===== config.mk =====
export PLATFORM = ihp-sg13g2
export DESIGN_NAME = bht_port_arbiter
export DESIGN_NICKNAME = d
export VERILOG_FILES = /design/src/rtl/bht_pkg.sv /design/src/rtl/bht_upd_fifo.sv /design/src/rtl/bht_port_arbiter.sv
export SDC_FILE = /design/constraint.sdc
export NUM_CORES = 1
export LEC_CHECK = 0
export ABC_CLOCK_PERIOD_IN_PS = 3700
export BUFFER_PORTS_ARGS = -buffer_cell sg13g2_buf_2
export CORE_MARGIN = 22
export CORE_UTILIZATION = 35
export CTS_CLUSTER_SIZE = 7
export DETAILED_ROUTE_END_ITERATION = 10
export GPL_TIMING_DRIVEN = 0
export MAX_ROUTING_LAYER = Metal4
export PLACE_DENSITY_LB_ADDON = 0.3
export SLEW_MARGIN = 20
export SYNTH_ARGS = -nofsm -noshare
export SYNTH_HDL_FRONTEND = slang
export SYNTH_SLANG_ARGS = --single-unit

===== constraint.sdc =====
create_clock -name i_clk -period 3.7 [get_ports i_clk]
set_input_delay 0.74 -clock i_clk [delete_from_list [all_inputs] [get_ports i_clk]]
set_output_delay 0.74 -clock i_clk [all_outputs]
set_load 0.03 [all_outputs]

===== src/rtl/bht_pkg.sv =====
// Shared types for the branch history table port arbiter: counter type,
// grant encoding, reset counter value and the queued update entry.
package bht_pkg;

  typedef logic [1:0] cnt_t;

  typedef enum logic [1:0] {
    G_NONE = 2'd0,
    G_LOOK = 2'd1,
    G_UPD  = 2'd2
  } grant_t;

  // Weakly not taken.
  localparam cnt_t CNT_INIT = 2'b01;

  // Widest table index an update entry can carry; the top zero-extends.
  localparam int MAX_INDEX_W = 16;

  typedef struct packed {
    logic [MAX_INDEX_W-1:0] index;
    logic                   taken;
  } upd_entry_t;

  // Two-bit saturating counter step.
  function automatic cnt_t cnt_next(input cnt_t c, input logic taken);
    cnt_t n;
    unique case (c)
      2'b00:   n = taken ? 2'b01 : 2'b00;
      2'b01:   n = taken ? 2'b10 : 2'b00;
      2'b10:   n = taken ? 2'b11 : 2'b01;
      default: n = taken ? 2'b11 : 2'b10;
    endcase
    return n;
  endfunction

endpackage


===== src/rtl/bht_upd_fifo.sv =====
// Synchronous update queue for the BHT arbiter with full/empty flags.
// Push and pop in the same cycle are allowed; push is ignored when full.
module bht_upd_fifo
  import bht_pkg::*;
#(
  parameter int DEPTH = 4
) (
  input  logic       i_clk,
  input  logic       i_rst,
  input  logic       i_push,
  input  upd_entry_t i_entry,
  input  logic       i_pop,
  output upd_entry_t o_head,
  output logic       o_full,
  output logic       o_empty
);

  localparam int PTR_W = $clog2(DEPTH);

  upd_entry_t       r_mem [DEPTH];
  logic [PTR_W-1:0] r_wr_ptr;
  logic [PTR_W-1:0] r_rd_ptr;
  logic [PTR_W:0]   r_count;

  logic w_push;
  logic w_pop;

  assign o_full  = (r_count == (PTR_W+1)'(DEPTH));
  assign o_empty = (r_count == '0);
  assign w_push  = i_push & ~o_full;
  assign w_pop   = i_pop & ~o_empty;
  assign o_head  = r_mem[r_rd_ptr];

  // Entry storage write.
  // NOTE: the storage array has no reset; occupancy is tracked by r_count, so stale entries are never read.
  always_ff @(posedge i_clk) begin
    if (w_push) r_mem[r_wr_ptr] <= i_entry;
  end

  // Pointers and occupancy; power-of-two depth lets pointers wrap naturally.
  always_ff @(posedge i_clk or posedge i_rst) begin
    if (i_rst) begin
      r_wr_ptr <= '0;
      r_rd_ptr <= '0;
      r_count  <= '0;
    end else begin
      if (w_push) r_wr_ptr <= r_wr_ptr + 1'b1;
      if (w_pop)  r_rd_ptr <= r_rd_ptr + 1'b1;
      if (w_push && !w_pop)      r_count <= r_count + 1'b1;
      else if (!w_push && w_pop) r_count <= r_count - 1'b1;
    end
  end

endmodule


===== src/rtl/bht_port_arbiter.sv =====
// Branch history table of 2-bit counters with a single access port shared
// by fetch lookups and queued resolved-branch updates. Lookups win unless
// the queue is full or updates have been starved for STARVE_MAX grants.
// Optional feature: define BHT_UPD_BYPASS_EN to write an update straight
// into the table when the queue is empty and the port is otherwise idle.
module bht_port_arbiter
  import bht_pkg::*;
#(
  parameter int INDEX_W    = 6,
  parameter int FIFO_DEPTH = 4,
  parameter int STARVE_MAX = 3
) (
  input  logic        i_clk,
  input  logic        i_rst,
  input  logic        i_lookup_vld,
  input  logic [31:0] i_lookup_pc,
  output logic        o_lookup_rdy,
  output logic        o_pred_vld,
  output logic        o_pred_taken,
  output logic [1:0]  o_pred_state,
  input  logic        i_upd_vld,
  input  logic [31:0] i_upd_pc,
  input  logic        i_upd_taken,
  output logic        o_upd_rdy,
  output logic        o_busy
);

  localparam int ENTRIES = 2 ** INDEX_W;
  localparam int SW      = $clog2(STARVE_MAX + 1);

  cnt_t              r_table [ENTRIES];
  logic [SW-1:0]     r_starve;
  logic              r_pred_vld;
  cnt_t              r_pred_state;

  logic [INDEX_W-1:0] w_look_idx;
  logic [INDEX_W-1:0] w_upd_idx;
  logic [INDEX_W-1:0] w_head_idx;
  logic               w_full;
  logic               w_empty;
  logic               w_force;
  logic               w_push_ok;
  logic               w_bypass;
  logic               w_fifo_push;
  logic               w_wr_en;
  logic [INDEX_W-1:0] w_wr_idx;
  logic               w_wr_taken;
  grant_t             w_grant;
  upd_entry_t         w_push_entry;
  upd_entry_t         w_head;

  assign w_look_idx = i_lookup_pc[INDEX_W+1:2];
  assign w_upd_idx  = i_upd_pc[INDEX_W+1:2];
  assign w_head_idx = w_head.index[INDEX_W-1:0];

  assign w_force      = w_full | (r_starve == SW'(STARVE_MAX));
  assign o_lookup_rdy = ~w_force;
  assign o_upd_rdy    = ~w_full;
  assign o_busy       = ~w_empty;
  assign o_pred_vld   = r_pred_vld;
  assign o_pred_state = r_pred_state;
  assign o_pred_taken = r_pred_state[1];
  assign w_push_ok    = i_upd_vld & ~w_full;

  assign w_push_entry.index = MAX_INDEX_W'(w_upd_idx);
  assign w_push_entry.taken = i_upd_taken;

  // Port grant: lookup first, then queued update, else idle.
  // NOTE: every always_comb output is given a default first so no latch is inferred.
  always_comb begin
    w_grant = G_NONE;
    if (i_lookup_vld && !w_force) w_grant = G_LOOK;
    else if (!w_empty)            w_grant = G_UPD;
  end

`ifdef BHT_UPD_BYPASS_EN
  assign w_bypass = w_push_ok & w_empty & (w_grant == G_NONE);
`else
  assign w_bypass = 1'b0;
`endif

  assign w_fifo_push = w_push_ok & ~w_bypass;

  // Single table write port: queue head on G_UPD, or the bypassed update.
  always_comb begin
    w_wr_en    = 1'b0;
    w_wr_idx   = w_head_idx;
    w_wr_taken = w_head.taken;
    if (w_grant == G_UPD) begin
      w_wr_en = 1'b1;
    end else if (w_bypass) begin
      w_wr_en    = 1'b1;
      w_wr_idx   = w_upd_idx;
      w_wr_taken = i_upd_taken;
    end
  end

  bht_upd_fifo #(
    .DEPTH (FIFO_DEPTH)
  ) u_fifo (
    .i_clk   (i_clk),
    .i_rst   (i_rst),
    .i_push  (w_fifo_push),
    .i_entry (w_push_entry),
    .i_pop   (w_grant == G_UPD),
    .o_head  (w_head),
    .o_full  (w_full),
    .o_empty (w_empty)
  );

  // Counter table; every entry must start weakly not taken, so it is reset.
  always_ff @(posedge i_clk or posedge i_rst) begin
    if (i_rst) begin
      for (int i = 0; i < ENTRIES; i++) r_table[i] <= CNT_INIT;
    end else if (w_wr_en) begin
      r_table[w_wr_idx] <= cnt_next(r_table[w_wr_idx], w_wr_taken);
    end
  end

  // Starvation counter and registered prediction path.
  // NOTE: sequential state uses non-blocking assignments so all registers sample pre-edge values.
  always_ff @(posedge i_clk or posedge i_rst) begin
    if (i_rst) begin
      r_starve     <= '0;
      r_pred_vld   <= 1'b0;
      r_pred_state <= CNT_INIT;
    end else begin
      r_pred_vld <= (w_grant == G_LOOK);
      if (w_grant == G_LOOK) r_pred_state <= r_table[w_look_idx];

      if (w_grant == G_UPD || w_empty)
        r_starve <= '0;
      else if (w_grant == G_LOOK && r_starve != SW'(STARVE_MAX))
        r_starve <= r_starve + 1'b1;
    end
  end

endmodule


; Word level (Yosys, flattened, before mapping)
; Memory sizes are Yosys's and may differ from the RTL's.
; Index checks and enable logic that the tools add are counted.
; W data, S select, Z words.
[word_totals]
n_memories = 1
wordCells = 132
out_inout_bits = 7
ramBits = 28
ff_bits = 140
[classes]
n_lt_le_gt_ge = 3
add_sub_neg = 5
mux = 24
reduce_logical = 13
eq_ne = 7
bitwise = 9
[mem_list]
columns = memory, words, word_bits, read_ports, rd_clocked_by_memory_dff, wr, line
row1 = u_fifo.r_mem, 4, 7, 1, 0, 1, bht_upd_fifo.sv:20  ; upd_entry_t r_mem [DEPTH];
[op_table]
columns = cell, n
row1 = $bwmux W128, 1
row2 = $bmux W2 S6, 2
row3 = $mux W2, 12
row4 = $ge A7 B7 Y1 const B, 2
row5 = $not A6 Y7, 2
row6 = $demux W2 S6, 1
row7 = $lt A7 B1 Y1 const B, 1
row8 = $add A2 B1 Y2 const B, 3
row9 = $eq A2 B2 Y1 const B, 3
row10 = $mux W3, 2
row11 = $pmux W2 S3, 1
row12 = $logic_and A1 B1 Y1, 5
row13 = $mux W1, 5
row14 = $eq A2 B1 Y1 const B, 2
row15 = $reduce_bool A2 Y1, 2
row16 = $add A3 B1 Y3 const B, 1
row17 = $and A1 B1 Y1, 3
row18 = $eq A3 B3 Y1 const B, 1
row19 = $logic_not A1 Y1, 3
row20 = $logic_not A3 Y1, 1
row21 = $not A1 Y1, 3
row22 = $sub A3 B1 Y3 const B, 1
row23 = $logic_not A2 Y1, 1
row24 = $ne A2 B2 Y1 const B, 1
row25 = 2 further kinds, 2

; Logic depth before layout (Yosys ltp)
; Gate-level depths: netlist (run 1).
[depth]
depth_word = 10
mapped_depth = 15

; By module
; A second synthesis (run 1) with hierarchy kept.
[hier_totals]
hier_cells = 824
hier_area_um2 = 20558.7
[modules_own_cells]
columns = module, seq_area_each_um2, instances, cells_each, area_per_inst_um2
row1 = bht_port_arbiter, 6515.5, 1, 614, 14388.0
row2 = bht_upd_fifo, 3674.2, 1, 210, 6170.8

; Worst setup path before layout (run 1)
; OpenSTA, ideal clock, no wires.
[synth_path]
kind = input to register
startpoint = in i_lookup_pc[2]
endpoint = reg r_pred_state[1], in the netlist o_pred_state[1]
arrival_ns = 2.020
stages = 6
setup_time_ns = 0.122
required_time_ns = 3.578
n_path_buf = 2
setup_slack_ns = 1.558
cell_sequence = buf_1 -> buf_1 -> mux4_1 -> mux4_1 -> mux4_1 -> mux2_1
[synth_between]
elab_chain_cells = 4
[synth_rtl]
columns = element, line
row1 = "start, declared", bht_port_arbiter.sv:16  ; input logic [31:0] i_lookup_pc,
row2 = $not A6 Y7 (implied by the code), bht_port_arbiter.sv:129  ; if (w_grant == G_LOOK) r_pred_state <= r_table[w_look_idx];
row3 = $bmux W2 S6, bht_port_arbiter.sv:129
row4 = $mux W2 (implied by the code) (2 in a row), bht_port_arbiter.sv:129
row5 = "end signal, assigned", bht_port_arbiter.sv:129
row6 = "end, declared", bht_port_arbiter.sv:34  ; cnt_t r_pred_state;
; Every way passes these cells. The select of a mux whose other input is x is not followed.
; A chain may end at the register's enable or synchronous reset.

; Final worst setup path (run 1)
[layout_path]
startpoint = reg u_fifo.r_rd_ptr[1]
endpoint = reg r_table[65] (netlist name)
[layout_between]
elab_chain_cells = 9
[layout_rtl]
columns = element, line
row1 = "start, declared", bht_upd_fifo.sv:22  ; logic [PTR_W-1:0] r_rd_ptr;
row2 = "start signal, assigned", bht_upd_fifo.sv:48  ; if (w_pop) r_rd_ptr <= r_rd_ptr + 1'b1;
row3 = $mem_v2 Z4 W7 (*), --
row4 = $not A6 Y7 (implied by the code), bht_port_arbiter.sv:116  ; r_table[w_wr_idx] <= cnt_next(r_table[w_wr_idx], w_wr_taken);
row5 = $bmux W2 S6, bht_port_arbiter.sv:116
row6 = $mux W2 (implied by the code) (2 in a row), bht_port_arbiter.sv:116
row7 = "$eq A2 B2 Y1, or another cell as far along", bht_pkg.sv:27  ; unique case (c)
row8 = $pmux W2 S3, bht_pkg.sv:27
row9 = $mux W2, bht_port_arbiter.sv:115  ; end else if (w_wr_en) begin
row10 = $bwmux W128 (*), bht_port_arbiter.sv:116
row11 = "end signal, assigned by index", bht_port_arbiter.sv:116
row12 = "end, declared", bht_port_arbiter.sv:31  ; cnt_t r_table [ENTRIES];
; Every way passes the cells marked *; elsewhere a longest branch is shown, timed or not. The select of a mux whose other input is x is not followed.

==> results of run 1 <==
==> final timing paths <==
check	start	to	slack (ps)	cells past startpoint
setup / recovery	u_fifo.r_rd_ptr[1]	r_table[65]	190	22
hold / removal	r_starve[0]	r_starve[0]	280	1
setup reg to reg	u_fifo.r_rd_ptr[1]	r_table[65]	190	22
hold reg to reg	r_starve[0]	r_starve[0]	280	1
max in group asynchronous	i_rst	r_table[3]	2210	6
min in group asynchronous	i_rst	r_table[39]	1000	4
==> worst max-delay path, delay by kind of cell (launching register included) <==
kind,cells,cell delay [ps]
multiplexers,2,320
buffers and inverters,15,2300
AO/OA/AOI/OAI,1,110
AND/OR/NAND/NOR,4,480
flip-flops,1,180
==> layout by cell type (no fill, tap or decap) <==
cell type / Yosys / layout
a21o_1: 3 / 3
a21oi_1: 11 / 11
a221oi_1: 18 / 18
a22oi_1: 12 / 12
and2_1: 14 / 14
and3_1: 6 / 6
and4_1: 2 / 2
buf_1: 30 / 93
buf_16: 7 / 23
buf_2: 9 / 36
buf_4: 10 / 12
buf_8: 15 / 48
dfrbpq_1: 168 / 168
inv_1: 40 / 48
inv_2: 1 / 1
mux2_1: 177 / 177
mux2_2: 2 / 2
mux4_1: 57 / 57
nand2_1: 47 / 47
nand2b_1: 20 / 20
nand3_1: 18 / 18
nand3b_1: 9 / 9
nand4_1: 3 / 3
nor2_1: 35 / 35
nor2_2: 2 / 2
nor2b_1: 9 / 9
nor2b_2: 1 / 1
nor3_1: 14 / 14
nor3_2: 2 / 2
nor4_1: 2 / 2
nor4_2: 1 / 1
o21ai_1: 15 / 15
or2_1: 11 / 11
or3_1: 5 / 5
tiehi: 1 / 28
xnor2_1: 5 / 5
xor2_1: 2 / 2
==> cell type report <==
class                           instances  area share
Sequential cell                       168       0.411
Multi-Input combinational cell        503       0.399
Clock buffer                           49      0.0750
Buffer                                 71      0.0557
Timing Repair Buffer                   92      0.0365
Inverter                               41      0.0112
Tie cell                               28      0.0101
Clock inverter                          8     0.00217
==> metrics by stage <==
step	instances	instance area (um^2)	TNS (ps)
4_1_cts	957	20000	0
5_1_grt	960	20000	0
3_3_place_gp	830	17900	-98830
3_5_place_dp	900	18400	-27590
6_report	960	20000	0
2_1_floorplan	811	17800	0
==> logic make-up after synthesis <==
| group | Yosys count | synth area share |
|---|---|---|
| AOI/OAI and AO/OA | 59 | 0.0379 |
| xor gates and xnor gates | 7 | 0.00578 |
| and+or+nand+nor | 201 | 0.103 |
| DFF | 168 | 0.468 |
| buffers and inverters | 112 | 0.0763 |
| other | 1 | 0.000413 |
| muxes | 236 | 0.309 |
==> what timing repair did <==
action                                  4_1_cts  5_1_grt
pin swaps                                     0        2
endpoints found under the setup margin      110       94
gates resized for setup                       6        5
setup buffers                                 0        3
cloned                                        0        0
==> sequential cells by signal, indices dropped and copies added (netlist names) <==
| register | flops |
|---|---|
| r_table | 128 |
| u_fifo.r_mem | 28 |
| u_fifo.r_count | 3 |
| o_pred_state | 2 |
| r_starve | 2 |
| u_fifo.r_rd_ptr | 2 |
| u_fifo.r_wr_ptr | 2 |
| o_pred_vld | 1 |
==> cell usage after synthesis, types with 14 or more instances <==
cell	n
mux2_1	177
dfrbpq_1	168
mux4_1	57
nand2_1	47
inv_1	40
nor2_1	35
buf_1	30
nand2b_1	20
a221oi_1	18
nand3_1	18
buf_8	15
o21ai_1	15
and2_1	14
nor3_1	14
==> layer usage <==
layer / vias to the layer above / GRT usage / wire (um)
Metal5: - / - / 0
Metal4: 0 / 0.00504 / 2370
Metal3: 306 / 0.131 / 20000
Metal2: 3458 / 0.189 / 21100
Metal1: 3347 / - / -
==> impl_metrics.env, run 1 <==
export IMPL_clockBufferDepth=3
export IMPL_syn_to_final_growth_pct=14.1
export IMPL_grt_pass1_wl_um=62700
export IMPL_htreeDepth=5
export IMPL_crit_path_frequent_cell="buf_1"
export IMPL_grt_usage=0.110
export IMPL_period_minus_slack_ps=3510
export IMPL_wire_per_inst_um=45.2
export IMPL_drc=0
export IMPL_dp_hpwl_um=32400
export IMPL_routed_via_count=7111
export IMPL_die_area_mm2=0.0719
export IMPL_ys_seq_elements=168
export IMPL_synth_main_ff_cell="dfrbpq_1"
export IMPL_grt_max_degree=17
export IMPL_path_clk_slew_ps=30
export IMPL_core_area_mm2=0.0499
export IMPL_seq_area_mm2=0.00823
export IMPL_slew_viol_final=0
export IMPL_drt_first_pass_iters=4
export IMPL_pin_count=76
export IMPL_status="complete, but fails checks"
export IMPL_end_kind="register"
export IMPL_netlist_instances=784
export IMPL_routed_wl_um=43400
export IMPL_cts_buffers=49
export IMPL_insertedDiodeCount=0
export IMPL_drtIter0Drc=440
export IMPL_die_w_um=268
export IMPL_critPathRequiredTime_ps=3950
export IMPL_fp_dieH_um=268
export IMPL_cts_root_buf="buf_8"
export IMPL_final_util=0.402
export IMPL_start_util=0.352
export IMPL_grt_pass1_vias=7572
export IMPL_path_cells="buf_8 -> buf_1 -> mux4_1 -> buf_4 -> buf_8 -> buf_1 -> buf_4 -> buf_2 -> buf_2 -> buf_1 -> nor3_1 -> nor4_1 -> nand4_1 -> buf_2 -> buf_1 -> nor3_2 -> o21ai_1 -> buf_8 -> buf_4 -> buf_16 -> buf_1 -> mux2_1"
export IMPL_postRouteAntennaNets=0
export IMPL_worst_slew_pin_slew_ps=740
export IMPL_cts_sinks=168
export IMPL_synth_top_cell_by_area="dfrbpq_1"
export IMPL_hold_buffers=0
export IMPL_slowest_delay_ps=240
export IMPL_n_fill_cell=2961
export IMPL_syn_area_per_cell_um2=22.4
export IMPL_critical_path_arrival_ps=3760
export IMPL_worstSkewPairLatency_ps=380
export IMPL_synth_area_leaders="dfrbpq_1, mux2_1, mux4_1, buf_8, nand2_1"
export IMPL_cts_tree="done"
export IMPL_num_rows=59
export IMPL_finalSetupViolCount=0
export IMPL_relSlewSlack=0.705
export IMPL_fin_skew_ps=11.2
export IMPL_rsz0062_at_grt="no"
export IMPL_fanout_violations=1
export IMPL_max_freq_ghz=0.285
export IMPL_max_cap_violations=0
export IMPL_multi_input_area_mm2=0.00799
export IMPL_ys_seq_area_frac=0.468
export IMPL_slowest_stage="buf_1"
export IMPL_synth_top_area_frac=0.468
export IMPL_nets=1023
export IMPL_post_drt_via_cell_ratio=7.41
export IMPL_hp_class="reg -> reg"
export IMPL_layout_drive_gt1_share=0.133
export IMPL_io_buffers=19
export IMPL_layout_setup_ws_ps=188
export IMPL_taps=0
export IMPL_routabilityCongestion=0.635
export IMPL_crit_type="reg -> reg"
export IMPL_ys_warn_count=1
export IMPL_synth_cell_types=37
export IMPL_hold_viol=0
export IMPL_critPathMaxFanout=8
export IMPL_antenna_found_initial=0
export IMPL_syn_area_mm2=0.0176
export IMPL_violations="max-fanout violations"
export IMPL_hold_slack_ps=279
export IMPL_dp_slack_ps=-440
export IMPL_overflow=0
export IMPL_finalCritPeriodShare=0.949
export IMPL_startpoint_type="register"
Power of run 1 is not shown: default switching activity piles up to over one toggle a cycle in this logic, so the estimate is an artifact.
==> inputs of run 2 (changes only) <==
--- a/config.mk
+++ b/config.mk
@@ -7,8 +7,10 @@
 export LEC_CHECK = 0
 export ABC_CLOCK_PERIOD_IN_PS = 3700
 export BUFFER_PORTS_ARGS = -buffer_cell sg13g2_buf_2
+export CELL_PAD_IN_SITES_DETAIL_PLACEMENT = 1
+export CELL_PAD_IN_SITES_GLOBAL_PLACEMENT = 1
 export CORE_MARGIN = 22
-export CORE_UTILIZATION = 35
+export CORE_UTILIZATION = 51
 export CTS_CLUSTER_SIZE = 7
 export DETAILED_ROUTE_END_ITERATION = 10
 export GPL_TIMING_DRIVEN = 0
==> run 2 against run 1 <==
  * The run still ends with max-fanout violations unresolved
  * Via count increased by 5.3%
  * Clock skew increased by 9.6 ps
  * Routed wire length increased by 7.5%
  * Sequential cell count unchanged
  * Critical path depth decreased by 2
  * Die area decreased by 27%
==> impl_metrics.env, run 2 (same netlist as run 1, synthesis figures left out) <==
export IMPL_status="complete, but fails checks"
export IMPL_violations="max-fanout violations"
export IMPL_path_cells="buf_16 -> buf_2 -> mux4_1 -> buf_8 -> buf_2 -> buf_8 -> buf_1 -> buf_4 -> buf_2 -> nor2_1 -> a221oi_1 -> and3_1 -> and4_1 -> nand3_1 -> a21o_1 -> buf_8 -> buf_2 -> buf_8 -> buf_1 -> mux2_1"
export IMPL_cts_tree="done"
export IMPL_hold_start="r_starve[0]"
export IMPL_pin_count=76
export IMPL_cts_buffers=49
export IMPL_finalCritPeriodShare=0.962
export IMPL_routed_via_count=7490
export IMPL_min_to="r_starve[0]"
export IMPL_drc=0
export IMPL_worstSkewPairLatency_ps=380
export IMPL_die_w_um=230
export IMPL_nets=1021
export IMPL_critPathMaxFanout=8
export IMPL_grt_usage=0.166
export IMPL_wl_metal3_um=20600
export IMPL_htreeDepth=5
export IMPL_slowest_stage="dfrbpq_1"
export IMPL_clockBufferDepth=3
export IMPL_worst_slew_pin_slew_ps=719
export IMPL_drt_first_pass_iters=5
export IMPL_cts_root_buf="buf_8"
export IMPL_critPathRequiredTime_ps=3950
export IMPL_critical_path_arrival_ps=3810
export IMPL_grt_pass1_vias=7895
export IMPL_taps=0
export IMPL_num_rows=48
export IMPL_layout_drive_gt1_share=0.135
export IMPL_wl_metal2_um=22900
export IMPL_r2r_start="u_fifo.r_rd_ptr[0]"
export IMPL_max_cap_violations=0
export IMPL_fp_dieH_um=230
export IMPL_syn_to_final_growth_pct=14.0
export IMPL_slew_viol_final=0
export IMPL_core_area_mm2=0.0336
export IMPL_hold_buffers=0
export IMPL_slowest_delay_ps=250
export IMPL_end_kind="register"
export IMPL_insertedDiodeCount=0
export IMPL_dp_hpwl_um=34600
export IMPL_drtIter0Drc=700
export IMPL_grt_max_degree=17
export IMPL_startpoint_type="register"
export IMPL_fanout_violations=1
export IMPL_overflow=0
export IMPL_rsz0062_at_grt="no"
export IMPL_routed_wl_um=46600
export IMPL_max_freq_ghz=0.281
export IMPL_post_drt_via_cell_ratio=7.82
export IMPL_postRouteAntennaNets=0
export IMPL_finalSetupViolCount=0
export IMPL_cts_sinks=168
export IMPL_hold_depth=1
export IMPL_routabilityCongestion=0.659
export IMPL_final_cells=958
export IMPL_dp_cells=899
export IMPL_rrSetupSlack_ps=140
export IMPL_io_buffers=19
export IMPL_fin_skew_ps=20.9
export IMPL_hold_viol=0
export IMPL_grt_pass1_wl_um=67800
export IMPL_wire_per_inst_um=48.7
export IMPL_reg2reg_to="r_table[16]"
export IMPL_die_area_mm2=0.0527
export IMPL_rr_worst_depth=20
export IMPL_relSlewSlack=0.713
export IMPL_layout_commonest_cell="mux2_1"
export IMPL_crit_type="reg -> reg"
export IMPL_reg_top3="r_table x128, u_fifo.r_mem x28, u_fifo.r_count x3"
export IMPL_period_minus_slack_ps=3560
export IMPL_path_clk_slew_ps=30
export IMPL_wl_metal4_um=3120
export IMPL_hp_class="reg -> reg"
export IMPL_regMostFlops="r_table"
export IMPL_start_util=0.523
export IMPL_final_cell_mix="mux2_1, dfrbpq_1, buf_1, mux4_1"
export IMPL_largest_reg_flops=128
export IMPL_antenna_found_initial=0
## run 2: worst max-delay path: cells and delay by family, from the launching register on
| kind | cells | cell delay, ps |
|---|---|---|
| AOI/OAI and AO/OA | 2 | 340 |
| buffers and inverters | 12 | 1830 |
| DFF | 1 | 250 |
| muxes | 2 | 440 |
| and+or+nand+nor | 4 | 560 |
## run 2: worst max-delay path by stage
stage / startpoint / end / slack [ps]
after floorplan: i_rst / o_pred_state[0] / 360
after global placement: i_rst / o_pred_vld / -500
after detailed placement: u_fifo.r_rd_ptr[0] / r_table[37] / -440
after CTS: u_fifo.r_rd_ptr[0] / r_table[35] / 10
after global routing: u_fifo.r_rd_ptr[0] / r_table[119] / 10
final: u_fifo.r_rd_ptr[0] / r_table[16] / 140
## run 2: what timing repair did
item,4_1_cts,5_1_grt
setup buffers,1,1
endpoints found under the setup margin,110,96
resized for setup,5,5
pin swaps,1,2
## run 2: area by class of cell
type	count	area (um^2)
Buffer	71	1120
Clock buffer	49	1500
Clock inverter	8	43.5
Fill cell	1936	13600
Inverter	41	225
Multi-Input combinational cell	503	7990
Sequential cell	168	8230
Tie cell	28	203
Timing Repair Buffer	90	719
## run 2: metrics by stage
step | util | hold WS (ps) | setup slack [ps] | setup TNS, ps | instance area, um^2
global placement | 0.534 | 264 | -502 | -63850 | 17900
detailed placement | 0.549 | 280 | -441 | -30390 | 18400
global route | 0.596 | 302 | 11.1 | 0 | 20000
CTS | 0.595 | 288 | 10.7 | 0 | 20000
floorplan | - | 251 | 363 | 0 | 17800
finish | 0.596 | 284 | 140 | 0 | 20000
## run 2: routing by layer
layer	up-vias	track usage	share of wire
Metal2	3764	0.288	0.49
Metal1	3337	-	-
Metal4	0	0.0116	0.067
Metal5	-	-	0
Metal3	389	0.190	0.44
Power of run 2 is left out for the same reason.
